This run uses the IHP SG13G2 PDK with a modified .lib file. The gates' delay, capacitance and power values were changed, so the results differ from those of the original IHP SG13G2. The other PDK files (.lef, .gds, wire RC) are unchanged.

--- src/rtl/ss_pkg.sv ---
// Shared definitions for ss streaming endpoints: error bit indices, LFSR seed,
// FSM states and keep-mask helpers.
package ss_pkg;

    localparam int unsigned ERR_W          = 4;
    localparam int unsigned ERR_VALID_DROP = 0;
    localparam int unsigned ERR_UNSTABLE   = 1;
    localparam int unsigned ERR_BAD_KEEP   = 2;
    localparam int unsigned ERR_OVERLEN    = 3;

    localparam int unsigned LFSR_W            = 16;
    localparam logic [15:0] LFSR_DEFAULT_SEED = 16'hACE1;

    // Keep masks are passed zero-extended to this width; n gives the real width.
    localparam int unsigned KEEP_MAX_W = 32;

    typedef enum logic [0:0] {
        ST_IDLE = 1'b0,
        ST_BODY = 1'b1
    } ss_state_e;

    function automatic int unsigned keep_popcount(input logic [KEEP_MAX_W-1:0] keep,
                                                  input int unsigned           n);
        int unsigned cnt;
        cnt = 0;
        for (int unsigned i = 0; i < KEEP_MAX_W; i++) begin
            if (i < n) begin
                cnt = cnt + 32'(keep[i]);
            end
        end
        return cnt;
    endfunction

    // Legal last-beat keep: non-zero and ones packed against the MSB of the n-bit field.
    function automatic logic keep_is_legal(input logic [KEEP_MAX_W-1:0] keep,
                                           input int unsigned           n);
        logic [KEEP_MAX_W-1:0] mask;
        logic [KEEP_MAX_W-1:0] inv;
        mask = '0;
        for (int unsigned i = 0; i < KEEP_MAX_W; i++) begin
            mask[i] = (i < n);
        end
        inv = ~keep & mask;
        return ((keep & mask) != '0) && ((inv & (inv + 32'd1)) == '0);
    endfunction

endpackage

--- src/rtl/ss_lfsr16.sv ---
// 16-bit Fibonacci LFSR (x^16+x^14+x^13+x^11); exposes bit 0 of the next state
// so the owner can register it in lockstep with the LFSR itself.
module ss_lfsr16
    import ss_pkg::*;
(
    input  logic        clk,
    input  logic        rst,
    input  logic [15:0] seed_i,
    output logic        next_bit_c_o
);

    logic [LFSR_W-1:0] lfsr_q;
    logic [LFSR_W-1:0] lfsr_d;

    always_comb begin
        lfsr_d = {lfsr_q[14:0], lfsr_q[15] ^ lfsr_q[13] ^ lfsr_q[12] ^ lfsr_q[10]};
    end

    assign next_bit_c_o = lfsr_d[0];

    // An all-zero seed would lock the register, so substitute the default.
    always_ff @(posedge clk) begin
        if (rst) begin
            lfsr_q <= (seed_i == 16'h0000) ? LFSR_DEFAULT_SEED : seed_i;
        end else begin
            lfsr_q <= lfsr_d;
        end
    end

endmodule

--- config.mk ---
export PLATFORM = ihp-sg13g2
export DESIGN_NAME = ss_lfsr16
export DESIGN_NICKNAME = d
export VERILOG_FILES = /design/src/rtl/ss_pkg.sv /design/src/rtl/ss_lfsr16.sv
export SDC_FILE = /design/constraint.sdc
export NUM_CORES = 1
export LEC_CHECK = 0
export BUFFER_PORTS_ARGS = -buffer_cell sg13g2_buf_2
export CAP_MARGIN = 20
export CORE_AREA = 24 24 87 90
export DETAILED_ROUTE_END_ITERATION = 10
export DIE_AREA = 0 0 111 114
export LIB_FILES = /design/modified/sg13g2_stdcell_typ_1p20V_25C.lib
export REMOVE_ABC_BUFFERS = 1
export SLEW_MARGIN = 5
export SYNTH_ARGS = -nofsm -noshare
export SYNTH_HDL_FRONTEND = slang
export SYNTH_SLANG_ARGS = --single-unit
--- constraint.sdc ---
create_clock -name clk -period 1.95 [get_ports clk]
set_clock_uncertainty 0.2 [all_clocks]
set_input_delay 0.4875 -clock clk [delete_from_list [all_inputs] [get_ports clk]]
set_output_delay 0.4875 -clock clk [all_outputs]
set_load 0.1 [all_outputs]
--- ihp-sg13g2_excerpts/config.mk ---
# Some lines of ihp-sg13g2/config.mk
# The design's config.mk overrides what is set with ?=.
export DONT_USE_CELLS += \
sg13g2_lgcp_1 \
sg13g2_sighold \
sg13g2_slgcp_1 \
sg13g2_dfrbp_2
export MIN_ROUTING_LAYER    ?= Metal2
export MAX_ROUTING_LAYER    ?= Metal5
--- ihp-sg13g2_excerpts/tech.lef ---
# Some lines of ihp-sg13g2/lef/sg13g2_tech.lef
LAYER Metal1
  TYPE ROUTING ;
  DIRECTION HORIZONTAL ;
  PITCH 0.42 ;
  WIDTH 0.16 ;
END Metal1
LAYER Metal2
  TYPE ROUTING ;
  DIRECTION VERTICAL ;
  PITCH 0.48 ;
  WIDTH 0.20 ;
END Metal2
LAYER Metal3
  TYPE ROUTING ;
  DIRECTION HORIZONTAL ;
  PITCH 0.42 ;
  WIDTH 0.20 ;
END Metal3
LAYER Metal4
  TYPE ROUTING ;
  DIRECTION VERTICAL ;
  PITCH 0.48 ;
  WIDTH 0.20 ;
END Metal4
LAYER Metal5
  TYPE ROUTING ;
  DIRECTION HORIZONTAL ;
  PITCH 0.42 ;
  WIDTH 0.20 ;
END Metal5
# Some lines of ihp-sg13g2/lef/sg13g2_stdcell.lef
SITE CoreSite
  CLASS CORE ;
  SIZE 0.48 BY 3.78 ;
END CoreSite
--- ihp-sg13g2_excerpts/setRC.tcl ---
# Some lines of ihp-sg13g2/setRC.tcl
# kohm/um and pF/um, for estimates until the routed wires are extracted.
set_layer_rc -layer Metal2 -resistance 2.53519E-03 -capacitance 1.69121E-04
set_layer_rc -layer Metal3 -resistance 1.54329E-03 -capacitance 1.82832E-04
set_layer_rc -layer Metal4 -resistance 6.31424E-04 -capacitance 1.66454E-04
set_layer_rc -layer Metal5 -resistance 6.84051E-04 -capacitance 8.57431E-05
set_wire_rc -signal -resistance 2.07259E-03 -capacitance 1.73072E-04
set_wire_rc -clock -resistance 2.48603E-03 -capacitance 1.44812E-04
--- ihp-sg13g2_excerpts/modified/cells.lib ---
/* modified .lib: these are not the original PDK's values */
/* Excerpt of the modified library that the flow read. Cells: for some kinds of gate, the type with
   the most instances after synthesis of the first run. It also covers part of the worst setup path
   after layout of the first run. Delay tables are given for some arcs of that path, cut to the rows
   and columns near its slews and loads. Where several tables fit an arc's edges, the slowest sets
   its delay; tables that set no delay on this path are left out. The other tables are samples, cut
   to their first index points. Other cells, attributes and tables are omitted. */
/* /design/modified/sg13g2_stdcell_typ_1p20V_25C.lib (modified) */
library (sg13g2_stdcell_typ_1p20V_25C) {
  delay_model : table_lookup;
  capacitive_load_unit (1,pf);
  leakage_power_unit : "1pW";
  time_unit : "1ns";
  voltage_unit : "1V";
  nom_voltage : 1.2;
  power_lut_template (POWER_7x7ds1) {
    variable_1 : input_transition_time;
    variable_2 : total_output_net_capacitance;
  }
  lu_table_template (TIMING_DELAY_7x7ds1) {
    variable_1 : input_net_transition;
    variable_2 : total_output_net_capacitance;
  }
  power_lut_template (passive_POWER_7x1ds1) {
    variable_1 : input_transition_time;
  }
  cell (sg13g2_a22oi_1) {
    area : 10.8486;
    cell_leakage_power : 206.909;
    pin (Y) {
      direction : "output";
      function : "!((A1*A2)+(B1*B2))";
      timing () {
        related_pin : "A1";
        timing_sense : negative_unate;
        timing_type : combinational;
        cell_rise (TIMING_DELAY_7x7ds1) {
          index_1 ("0.0186, 0.0966");
          index_2 ("0.001, 0.0234, 0.039");
          values ( \
            "0.0475863, 0.163284, 0.242652", \
            "0.0721846, 0.192593, 0.27229" \
          );
        }
      }
      internal_power () {
        related_pin : "B2";
        rise_power (POWER_7x7ds1) {
          index_1 ("0.0186, 0.0966");
          index_2 ("0.001, 0.0234, 0.039");
          values ( \
            "0.0027888, 0.00305214, 0.00303943", \
            "0.00250341, 0.00280845, 0.00287356" \
          );
        }
      }
    }
    pin (A1) {
      direction : "input";
      capacitance : 0.00347604;
      rise_capacitance : 0.00345024;
      fall_capacitance : 0.00350185;
    }
    pin (A2) {
      direction : "input";
      capacitance : 0.00346717;
      rise_capacitance : 0.00352471;
      fall_capacitance : 0.00340965;
    }
    pin (B1) {
      direction : "input";
      capacitance : 0.00340241;
      rise_capacitance : 0.00355606;
      fall_capacitance : 0.00324878;
    }
    pin (B2) {
      direction : "input";
      capacitance : 0.00337724;
      rise_capacitance : 0.00344824;
      fall_capacitance : 0.00330624;
    }
  }
  cell (sg13g2_buf_2) {
    area : 9.072;
    cell_leakage_power : 288.657;
    pin (X) {
      direction : "output";
      function : "A";
      timing () {
        related_pin : "A";
        timing_sense : positive_unate;
        timing_type : combinational;
        cell_fall (TIMING_DELAY_7x7ds1) {
          index_1 ("0.0186, 0.0966, 0.174");
          index_2 ("0.0468, 0.078, 0.1296, 0.216");
          values ( \
            "0.140953, 0.181362, 0.247463, 0.357739", \
            "0.184171, 0.224678, 0.290738, 0.40098", \
            "0.213793, 0.254475, 0.320525, 0.430727" \
          );
        }
      }
    }
    pin (A) {
      direction : "input";
      capacitance : 0.00256687;
      rise_capacitance : 0.00260974;
      fall_capacitance : 0.00252401;
    }
  }
  cell (sg13g2_dfrbpq_1) {
    area : 48.9888;
    cell_leakage_power : 382.887;
    pin (Q) {
      direction : "output";
      function : "IQ";
      timing () {
        related_pin : "CLK";
        timing_sense : non_unate;
        timing_type : rising_edge;
        cell_rise (TIMING_DELAY_7x7ds1) {
          index_1 ("0.0186, 0.0966, 0.174");
          index_2 ("0.001, 0.0234, 0.039");
          values ( \
            "0.161001, 0.228203, 0.272818", \
            "0.199699, 0.267493, 0.312228", \
            "0.226139, 0.293807, 0.338531" \
          );
        }
      }
    }
    pin (CLK) {
      direction : "input";
      capacitance : 0.00268659;
      rise_capacitance : 0.00288027;
      fall_capacitance : 0.00246063;
      internal_power () {
        rise_power (passive_POWER_7x1ds1) {
          index_1 ("0.0186, 0.0966");
          values ( \
            "0.0110468, 0.0106605" \
          );
        }
      }
    }
    pin (D) {
      direction : "input";
      capacitance : 0.00137703;
      rise_capacitance : 0.00136724;
      fall_capacitance : 0.00138683;
    }
    pin (RESET_B) {
      direction : "input";
      capacitance : 0.00493406;
      rise_capacitance : 0.00494369;
      fall_capacitance : 0.00492603;
    }
    ff (IQ,IQN) {
      clear : "RESET_B'";
      clocked_on : "CLK";
      next_state : "D";
    }
  }
  cell (sg13g2_inv_1) {
    area : 5.4432;
    cell_leakage_power : 63.6332;
    pin (Y) {
      direction : "output";
      function : "!(A)";
      timing () {
        related_pin : "A";
        timing_sense : negative_unate;
        timing_type : combinational;
        cell_fall (TIMING_DELAY_7x7ds1) {
          index_1 ("0.0966, 0.174");
          index_2 ("0.001, 0.0234");
          values ( \
            "0.0436526, 0.129635", \
            "0.0554475, 0.167085" \
          );
        }
      }
    }
    pin (A) {
      direction : "input";
      capacitance : 0.00306817;
      rise_capacitance : 0.00312354;
      fall_capacitance : 0.00301281;
    }
  }
  cell (sg13g2_mux2_1) {
    area : 18.144;
    cell_leakage_power : 310.387;
    pin (X) {
      direction : "output";
      function : "(!S*A0)+(S*A1)";
      timing () {
        related_pin : "A0";
        timing_sense : positive_unate;
        timing_type : combinational;
        cell_rise (TIMING_DELAY_7x7ds1) {
          index_1 ("0.0186, 0.0966, 0.174");
          index_2 ("0.001, 0.0234");
          values ( \
            "0.0769849, 0.1458", \
            "0.111591, 0.18073", \
            "0.13514, 0.20515" \
          );
        }
      }
      internal_power () {
        related_pin : "S";
        rise_power (POWER_7x7ds1) {
          index_1 ("0.0186, 0.0966, 0.174");
          index_2 ("0.001, 0.0234, 0.039");
          values ( \
            "0.00934907, 0.00974109, 0.00976942", \
            "0.00925499, 0.00962713, 0.00968728", \
            "0.00922286, 0.00952207, 0.00958552" \
          );
        }
      }
    }
    pin (A0) {
      direction : "input";
      capacitance : 0.00289177;
      rise_capacitance : 0.00293593;
      fall_capacitance : 0.0028476;
    }
    pin (A1) {
      direction : "input";
      capacitance : 0.00299999;
      rise_capacitance : 0.00304398;
      fall_capacitance : 0.00295601;
    }
    pin (S) {
      direction : "input";
      capacitance : 0.00525232;
      rise_capacitance : 0.00530045;
      fall_capacitance : 0.00520419;
    }
  }
  cell (sg13g2_nand4_1) {
    area : 10.8864;
    cell_leakage_power : 119.959;
    pin (Y) {
      direction : "output";
      function : "!(A*B*C*D)";
      timing () {
        related_pin : "A";
        timing_sense : negative_unate;
        timing_type : combinational;
        cell_rise (TIMING_DELAY_7x7ds1) {
          index_1 ("0.0186, 0.0966, 0.174");
          index_2 ("0.001, 0.0234, 0.039");
          values ( \
            "0.03107, 0.103458, 0.152747", \
            "0.0598788, 0.152758, 0.203536", \
            "0.0741816, 0.192072, 0.248513" \
          );
        }
      }
    }
    pin (A) {
      direction : "input";
      capacitance : 0.00376105;
      rise_capacitance : 0.00380224;
      fall_capacitance : 0.00371985;
    }
    pin (B) {
      direction : "input";
      capacitance : 0.00394355;
      rise_capacitance : 0.00407014;
      fall_capacitance : 0.00381693;
    }
    pin (C) {
      direction : "input";
      capacitance : 0.00396808;
      rise_capacitance : 0.00411133;
      fall_capacitance : 0.00382483;
    }
    pin (D) {
      direction : "input";
      capacitance : 0.00392914;
      rise_capacitance : 0.00408886;
      fall_capacitance : 0.00376942;
    }
  }
  cell (sg13g2_nor2_1) {
    area : 7.2576;
    cell_leakage_power : 118.581;
    pin (Y) {
      direction : "output";
      function : "!(A+B)";
      timing () {
        related_pin : "A";
        timing_sense : negative_unate;
        timing_type : combinational;
        cell_rise (TIMING_DELAY_7x7ds1) {
          index_1 ("0.0186, 0.0966");
          index_2 ("0.001, 0.0234");
          values ( \
            "0.0469816, 0.193667", \
            "0.0734839, 0.228525" \
          );
        }
      }
    }
    pin (A) {
      direction : "input";
      capacitance : 0.003588;
      rise_capacitance : 0.00355437;
      fall_capacitance : 0.00362163;
    }
    pin (B) {
      direction : "input";
      capacitance : 0.00344449;
      rise_capacitance : 0.00353147;
      fall_capacitance : 0.0033575;
    }
  }
  cell (sg13g2_tiehi) {
    area : 7.2576;
    cell_leakage_power : 49.9368;
    pin (L_HI) {
      direction : "output";
      function : "1";
    }
  }
  cell (sg13g2_xor2_1) {
    area : 14.5152;
    cell_leakage_power : 134.916;
    pin (X) {
      direction : "output";
      function : "(A^B)";
      timing () {
        related_pin : "B";
        timing_sense : positive_unate;
        timing_type : combinational;
        when : "!A";
        cell_rise (TIMING_DELAY_7x7ds1) {
          index_1 ("0.0186, 0.0966");
          index_2 ("0.001, 0.0234, 0.039");
          values ( \
            "0.0943221, 0.256217, 0.368193", \
            "0.133782, 0.298413, 0.411338" \
          );
        }
      }
    }
    pin (A) {
      direction : "input";
      capacitance : 0.00563036;
      rise_capacitance : 0.00569738;
      fall_capacitance : 0.00556334;
    }
    pin (B) {
      direction : "input";
      capacitance : 0.0050329;
      rise_capacitance : 0.00511243;
      fall_capacitance : 0.00495336;
    }
  }
}
Results with the modified .lib:
Use of the excerpt's cells after synthesis of the first run
{"cell_type": "dfrbpq_1", "n": 16, "total_area_um2": 783.8}
{"cell_type": "inv_1", "n": 9, "total_area_um2": 49.0}
{"cell_type": "a22oi_1", "n": 8, "total_area_um2": 86.8}
{"cell_type": "nor2_1", "n": 8, "total_area_um2": 58.1}
{"cell_type": "mux2_1", "n": 7, "total_area_um2": 127.0}
{"cell_type": "xor2_1", "n": 2, "total_area_um2": 29.0}
{"cell_type": "buf_2", "n": 2, "total_area_um2": 18.1}
{"cell_type": "nand4_1", "n": 1, "total_area_um2": 10.9}
{"cell_type": "tiehi", "n": 1, "total_area_um2": 7.3}
{"cell_type": "types not in the excerpt (3)", "n": 6, "total_area_um2": 121.6}
{"cell_type": "all cells", "n": 60, "total_area_um2": 1291.6}

Cell delays on the worst setup path of the routed design of the first run
With extracted wires. A load is pins plus wire; the timer also models wire resistance, so a delay can differ from the table's value at that load.
{"block": "layout_path_start", "path_type": "register -> output", "launch_clk_at_ns": 0.2172}
{"cell_type": "dfrbpq_1", "pins": "CLK->Q", "edge_in_out": "rise->rise", "input_wire_delay_ns": 0.0000, "input_slew_ns": 0.0550, "load_pF": 0.0101, "cell_delay_ns": 0.2064}
{"cell_type": "xor2_1", "pins": "B->X", "edge_in_out": "rise->rise", "input_wire_delay_ns": 0.0001, "input_slew_ns": 0.0519, "load_pF": 0.0060, "cell_delay_ns": 0.1478}
{"cell_type": "xor2_1", "pins": "A->X", "edge_in_out": "rise->rise", "input_wire_delay_ns": 0.0000, "input_slew_ns": 0.0999, "load_pF": 0.0089, "cell_delay_ns": 0.1977}
{"cell_type": "inv_1", "pins": "A->Y", "edge_in_out": "rise->fall", "input_wire_delay_ns": 0.0000, "input_slew_ns": 0.1283, "load_pF": 0.0031, "cell_delay_ns": 0.0576}
{"cell_type": "buf_2", "pins": "A->X", "edge_in_out": "fall->fall", "input_wire_delay_ns": 0.0000, "input_slew_ns": 0.0387, "load_pF": 0.1038, "cell_delay_ns": 0.2242}
{"block": "layout_capture", "t_arrival_ns": 1.0528, "required_ns": 1.2625, "slack_ns": 0.2097}

Results with the modified .lib:
==> results of run 1 <==
routing by layer:
metal / global-route usage / wire length, µm
Metal2: 0.0679 / 1150
Metal3: 0.0560 / 1280
Metal4: 0 / 12
Metal5: 0 / 0
worst max-delay path: stages, from the launching register on:
cell      delay, ps
dfrbpq_1        210
xor2_1          150
xor2_1          200
inv_1            60
buf_2           220
where the power goes:
group | internal, mW | total (mW) | switching [mW]
logic | 0.0364 | 0.0953 | 0.0589
clock network | 0.0535 | 0.125 | 0.0710
registers | 0.471 | 0.478 | 0.00727
worst paths after layout:
check        startpoint      endpoint  slack [ps]
max          lfsr_q[13]  next_bit_c_o         210
min          lfsr_q[14]    lfsr_q[15]         110
max reg2reg  lfsr_q[13]     lfsr_q[0]         970
min reg2reg  lfsr_q[14]    lfsr_q[15]         110
cells in the final DEF (no fill, tap or decap), drive strengths merged:
cell type / netlist / routed
buf: 2 / 27
dfrbpq: 16 / 16
tiehi: 1 / 16
inv: 9 / 9
nor2: 8 / 8
a22oi: 8 / 8
mux2: 8 / 8
nor4: 4 / 4
xor2: 2 / 2
nand4: 1 / 1
xnor2: 1 / 1
logic make-up (layout without fill, tap and decap cells):
logic type | Yosys count | after routing | synth area share
buffers and inverters | 11 | 36 | 0.0520
muxes | 8 | 8 | 0.114
other | 1 | 16 | 0.00562
xor gates and xnor gates | 3 | 3 | 0.0337
DFF | 16 | 16 | 0.607
and+or+nand+nor | 13 | 13 | 0.121
AOI/OAI and AO/OA | 8 | 8 | 0.0672
cell type report:
type / count / share of cell area
multi-input cells: 32 / 0.268
clock buffers: 5 / 0.0280
repair buffers: 22 / 0.119
inverters: 9 / 0.0302
tie cells: 16 / 0.0717
flip-flops and latches: 16 / 0.484
through the flow:
stage | hold WS (ps) | utilization | setup WS, ps
floorplan | 74.4 | - | 439
global placement | 84.0 | 0.414 | 389
detailed placement | 96.8 | 0.414 | 372
CTS | 109 | 0.426 | 192
global route | 119 | 0.426 | 87.8
finish | 113 | 0.426 | 210
==> results.yml, run 1 <==
sta:
  final_hold_viol_count: 0
  tns_ps: 0
  worst_pin_slew_ps: 281
  clock.fmax_mhz: 575
  finalCritPeriodShare: 0.892
  rsz0062_at_grt: "no"
  fanout_violations: 0
  max-slew-margin-rel: 0.888
  setup_viol: 0
  post-route-min-period_ps: 1740
  slew_viol_final: 0
floorplan:
  taps: 0
  ios: 19
  start_util: 0.340
  core_area_um2: 3800
  die_y_um: 114
  die_area_um2: 12700
  chipWidth_um: 111
  rows: 16
yosys:
  synth_cell_type_count: 12
  synth.most_common_cell: "dfrbpq_1"
  synth_top_area_share: 0.607
  yosysWarnings: 1
  synth.cell_area_um2: 1290
  synth_cells: 60
  yosys-top-cells-area: "dfrbpq_1 61%, mux2_1 9.8%, nor4_2 6.7%"
  ys.flop_type: "dfrbpq_1"
  synthTopCellsByCount: "16 x dfrbpq_1, 9 x inv_1, 8 x a22oi_1, 8 x nor2_1, 7 x mux2_1"
  ys_seq_elements: 16
  ys_seq_area_frac: 0.607
  postSynthAreaPerCell_um2: 21.5
  yosys.area.top_type: "dfrbpq_1"
finish:
  final_layout_size_suffix_gt1_frac: 0.280
  regMostFlops: "lfsr_q"
  area_delta_synth_final_pct: 25.4
  final_area_um2: 1620
  regArea_um2: 784
  final.fill_count: 252
  final_cells: 100
  multi_input_area_um2: 434
  largest_reg_flops: 16
  reg_top3: "lfsr_q (16)"
  n_antenna_cell: 0
  nNetsFinal: 120
clock_tree:
  cts_hold_buf: 0
  cts_inserted_buffers: 5
  cts_setup_buffers: 0
  post_cts_resize_count: 0
  clk_path_buf_depth: 2
  cts_tree: "done"
  clk_latency_ps: 220
  cts_sinks: 16
  path_clk_slew_ps: 60
  htreeDepth: 2
  root_buffer: "buf_2"
placement:
  postPlaceCellArea_um2: 1570
  place_congestion: 0.530
  place_hpwl_um: 1930
  placement.io_buffers: 18
  place_inst: 95
route:
  postRouteWirelength_um: 2440
  via_count: 515
  drt_iter0_markers: 27
  via_per_inst: 5.15
  drc: 0
  wl_per_cell_um: 24.4
  postRouteAntennaNets: 0
  first_pass_iters: 3
critical_path:
  start_kind: "register"
  path_class: "register to primary output"
  crit_required_ps: 1260
  end_kind: "primary output"
  cp.arrival_ps: 1050
  reg2reg_depth: 3
  cp_max_fo: 2
power:
  powerDensity_nw_per_um2: 431
  p_leak_nw: 125
  ir_drop_mv: 2.95
  finalPower_mw: 0.698
flow_run:
  maxCapViolations: 0
global_routing:
  grt_pass1_vias: 613
  antenna_found_initial: 0
  grt-ovfl-total: 0
  grt.total_usage: 0.0306
  grt_pass1_wl_um: 3860
  grt_max_degree: 9
worst_hold_path:
  min_path_type: "register to register"
  holdPathStages: 2
run_status:
  status: "finished, final reports clean"
(Power assumes the default switching activity.)
==> inputs of run 2 (changes only) <==
- GPL_TIMING_DRIVEN: default -> 0
Results with the modified .lib:
==> run 2 against run 1 <==
Effect of this change: first-iteration DRC count is 15% higher; flip-flop and latch count stayed put; final area is 0.45% lower; non-clock buffer count is 1 lower; count of clock-buffer cells in the layout stayed put; hold slack worse by 8.8 ps; maximum frequency is 0.22% lower; die area stayed put; core utilization is 0.19 points lower.
==> results.yml, run 2 (synthesis gave the netlist of run 1 again) <==
route:
  postRouteAntennaNets: 0
  drt_iter0_markers: 31
  first_pass_iters: 2
  drc: 0
  wl_per_cell_um: 23.8
  via_per_inst: 5.08
  postRouteWirelength_um: 2360
  via_count: 503
critical_path:
  critical_path.top_delay_family: "XOR/XNOR gates"
  cp_max_fo: 2
  worstPathCellList: "xnor2_1, xor2_1, inv_1, buf_2"
  max_stage_delay_ps: 220
  path_class: "register to primary output"
  crit_buf_inv: 2
  start_kind: "register"
  slowest_stage: "dfrbpq_1"
  end_kind: "primary output"
  crit_required_ps: 1260
  cp.arrival_ps: 1060
floorplan:
  taps: 0
  chipWidth_um: 111
  die_y_um: 114
  die_area_um2: 12700
  ios: 19
  start_util: 0.340
  rows: 16
  core_area_um2: 3800
finish:
  final_layout_size_suffix_gt1_frac: 0.283
  largest_reg_flops: 16
  area_delta_synth_final_pct: 24.9
  final_common_cell: "buf_2"
  final.fill_count: 256
  final_cell_mix: "23 x buf_2, 16 x dfrbpq_1, 16 x tiehi, 9 x inv_1"
  regMostFlops: "lfsr_q"
  reg_top3: "lfsr_q (16)"
  nNetsFinal: 119
  n_antenna_cell: 0
flow_run:
  maxCapViolations: 0
global_routing:
  grt_pass1_vias: 582
  grt_max_degree: 9
  grt.total_usage: 0.0293
  grt_pass1_wl_um: 3700
  antenna_found_initial: 0
  grt-ovfl-total: 0
power:
  ir_drop_mv: 1.69
  powerDensity_nw_per_um2: 429
  finalPower_mw: 0.691
  p_leak_nw: 125
clock_tree:
  clk_latency_ps: 210
  path_clk_slew_ps: 50
  cts_hold_buf: 0
  htreeDepth: 2
  cts_tree: "done"
  root_buffer: "buf_2"
  clk_path_buf_depth: 2
  cts_sinks: 16
  cts_inserted_buffers: 5
  post_cts_resize_count: 0
  cts_setup_buffers: 0
placement:
  placement.io_buffers: 18
  place_congestion: 0.513
  place_hpwl_um: 1940
worst_hold_path:
  min_path_type: "register to register"
sta:
  worst_pin_slew_ps: 536
  post-route-min-period_ps: 1740
  rsz0062_at_grt: "no"
  clock.fmax_mhz: 573
  tns_ps: 0
  max-slew-margin-rel: 0.786
  slew_viol_final: 0
  fanout_violations: 0
  finalCritPeriodShare: 0.894
  setup_viol: 0
  final_hold_viol_count: 0
run_status:
  status: "finished, final reports clean"
==> run 2: power breakdown <==
group	switching [mW]	internal, mW
logic	0.0575	0.0364
clock network	0.0655	0.0534
registers	0.00745	0.471
==> run 2: worst paths after layout <==
path / end / depth (start not counted) / slack, ps / start
max: next_bit_c_o / 4 / 210 / lfsr_q[12]
max reg2reg: lfsr_q[0] / 3 / 980 / lfsr_q[12]
min reg2reg: lfsr_q[10] / 2 / 100 / lfsr_q[9]
min: lfsr_q[10] / 2 / 100 / lfsr_q[9]
==> run 2: cell type report <==
cell class	count	area, µm²	area share
tie	16	116	0.0720
timing repair buffer	21	185	0.115
clock buffer	5	45.4	0.0281
sequential	16	784	0.486
multi-input combinational	32	434	0.269
inverter	9	49.0	0.0304
==> run 2: per-stage QoR <==
stage	hold slack, ps	instance area (µm²)	cells	util	worst slack [ps]
6_report	104	1610	99	0.424	206
5_1_grt	127	1610	99	0.424	120
4_1_cts	108	1610	99	0.424	191
3_5_place_dp	92.7	1570	94	0.412	81.1
3_3_place_gp	82.5	1550	91	0.406	191
2_1_floorplan	74.4	1380	73	-	439
==> run 2: layer usage <==
metal   up-vias  global-route usage  wire length, µm
Metal3        0              0.0486             1160
Metal2      222              0.0713             1200
Metal5        -                   0                0
Metal4        0                   0                0
Metal1      281                   -                -
==> run 2: worst reg2reg max path, stage delays in order (launching register included) <==
cell	delay, ps
dfrbpq_1	220
xnor2_1	140
xor2_1	200
a22oi_1	90
==> inputs of run 3 (changes only) <==
- CTS_BUF_LIST: default -> sg13g2_buf_8
Results with the modified .lib:
==> run 3 against run 2 <==
Effect of this change: power is 24% higher; via count down 1.2%; sequential share of layout area decreased by 2.1 points; sequential power about the same; setup slack better by 62 ps; non-clock buffer count stayed put; register-to-register slack about the same; critical path depth increased by 3; critical path type is now input port to register.
==> results.yml, run 3 (synthesis gave the netlist of run 1 again) <==
run_status:
  status: "finished, final reports clean"
finish:
  regMostFlops: "lfsr_q"
  final_common_cell: "buf_2"
  final_layout_size_suffix_gt1_frac: 0.283
  final_area_um2: 1690
  nNetsFinal: 119
  n_antenna_cell: 0
  final_cell_mix: "18 x buf_2, 16 x dfrbpq_1, 16 x tiehi, 9 x inv_1"
  fin_util: 0.443
  reg_top3: "lfsr_q (16)"
  final_cells: 99
  final.fill_count: 249
  regArea_um2: 784
  multi_input_area_um2: 434
  largest_reg_flops: 16
  area_delta_synth_final_pct: 30.5
flow_run:
  maxCapViolations: 0
clock_tree:
  root_buffer: "buf_8"
  clk_latency_ps: 160
  path_clk_slew_ps: 30
  htreeDepth: 2
  cts_hold_buf: 0
  cts_sinks: 16
  post_cts_resize_count: 0
  cts_tree: "done"
  cts_setup_buffers: 0
  clk_path_buf_depth: 2
  cts_inserted_buffers: 5
critical_path:
  worstPathCellList: "buf_2, buf_1, inv_1, buf_1, buf_1, nor2_1, a22oi_1"
  crit_required_ps: 1760
  cp.arrival_ps: 1490
  r2r_setup_slack_ps: 990
  cp_common_cell: "buf_1"
  end_kind: "register"
  r2r-start: "lfsr_q[12]"
  start_kind: "input port"
  path_class: "input port to register"
  cp-startpoint: "rst"
  slowest_stage: "buf_1"
  cp_max_fo: 8
  max_stage_delay_ps: 240
global_routing:
  grt.total_usage: 0.0290
  grt_pass1_wl_um: 3710
  grt_max_degree: 9
  antenna_found_initial: 0
  grt_pass1_vias: 581
  grt-ovfl-total: 0
sta:
  fanout_violations: 0
  layout_setup_ws_ps: 268
  max-slew-margin-rel: 0.788
  clock.fmax_mhz: 594
  finalCritPeriodShare: 0.863
  tns_ps: 0
  slew_viol_final: 0
  final_hold_viol_count: 0
  rsz0062_at_grt: "no"
  post-route-min-period_ps: 1680
  setup_viol: 0
  worst_pin_slew_ps: 531
route:
  via_count: 497
  wl_per_cell_um: 23.6
  postRouteAntennaNets: 0
  drc: 0
  via_per_inst: 5.02
  drt_iter0_markers: 26
  postRouteWirelength_um: 2330
  first_pass_iters: 2
floorplan:
  taps: 0
  core_area_um2: 3800
  die_area_um2: 12700
  rows: 16
  ios: 19
  start_util: 0.340
  die_y_um: 114
  chipWidth_um: 111
power:
  powerDensity_nw_per_um2: 507
  ir_drop_mv: 3.59
  p_leak_nw: 125
placement:
  postPlaceCellArea_um2: 1570
  placement.io_buffers: 18
  place_hpwl_um: 1940
  place_inst: 94
  dp_slack_ps: 81.1
  place_congestion: 0.513
worst_hold_path:
  min_from: "lfsr_q[9]"
  min_path_type: "register to register"
==> run 3: final cells by class <==
type	count	share of cell area
clock buffers	5	0.0700
repair buffers	21	0.110
tie cells	16	0.0689
multi-input cells	32	0.257
inverters	9	0.0291
flip-flops and latches	16	0.465
==> run 3: path summary, 6_finish.rpt <==
kind                      to  depth (start not counted)
setup reg to reg   lfsr_q[0]                          3
setup / recovery   lfsr_q[0]                          7
hold reg to reg   lfsr_q[10]                          2
hold / removal    lfsr_q[10]                          2
==> run 3: through the flow <==
step,power [mW],hold slack [ps]
floorplan,0.544,74.4
global route,0.890,117
finish,0.855,96.7
global placement,0.576,82.5
CTS,0.864,101
detailed placement,0.579,92.7
==> run 3: metal layers <==
layer   routed length, µm  track usage
Metal5                  0            0
Metal4                  0            0
Metal3               1160       0.0512
Metal2               1170       0.0667
==> run 3: worst max-delay path, delay by kind of cell <==
kind,cells,cell delay [ps]
buf+inv,5,850
simple gates,1,80
compound gates,1,70
==> run 3: where the power goes <==
group / internal, mW / switching [mW]
combinational: 0.0364 / 0.0575
clock: 0.199 / 0.0811
sequential: 0.474 / 0.00736
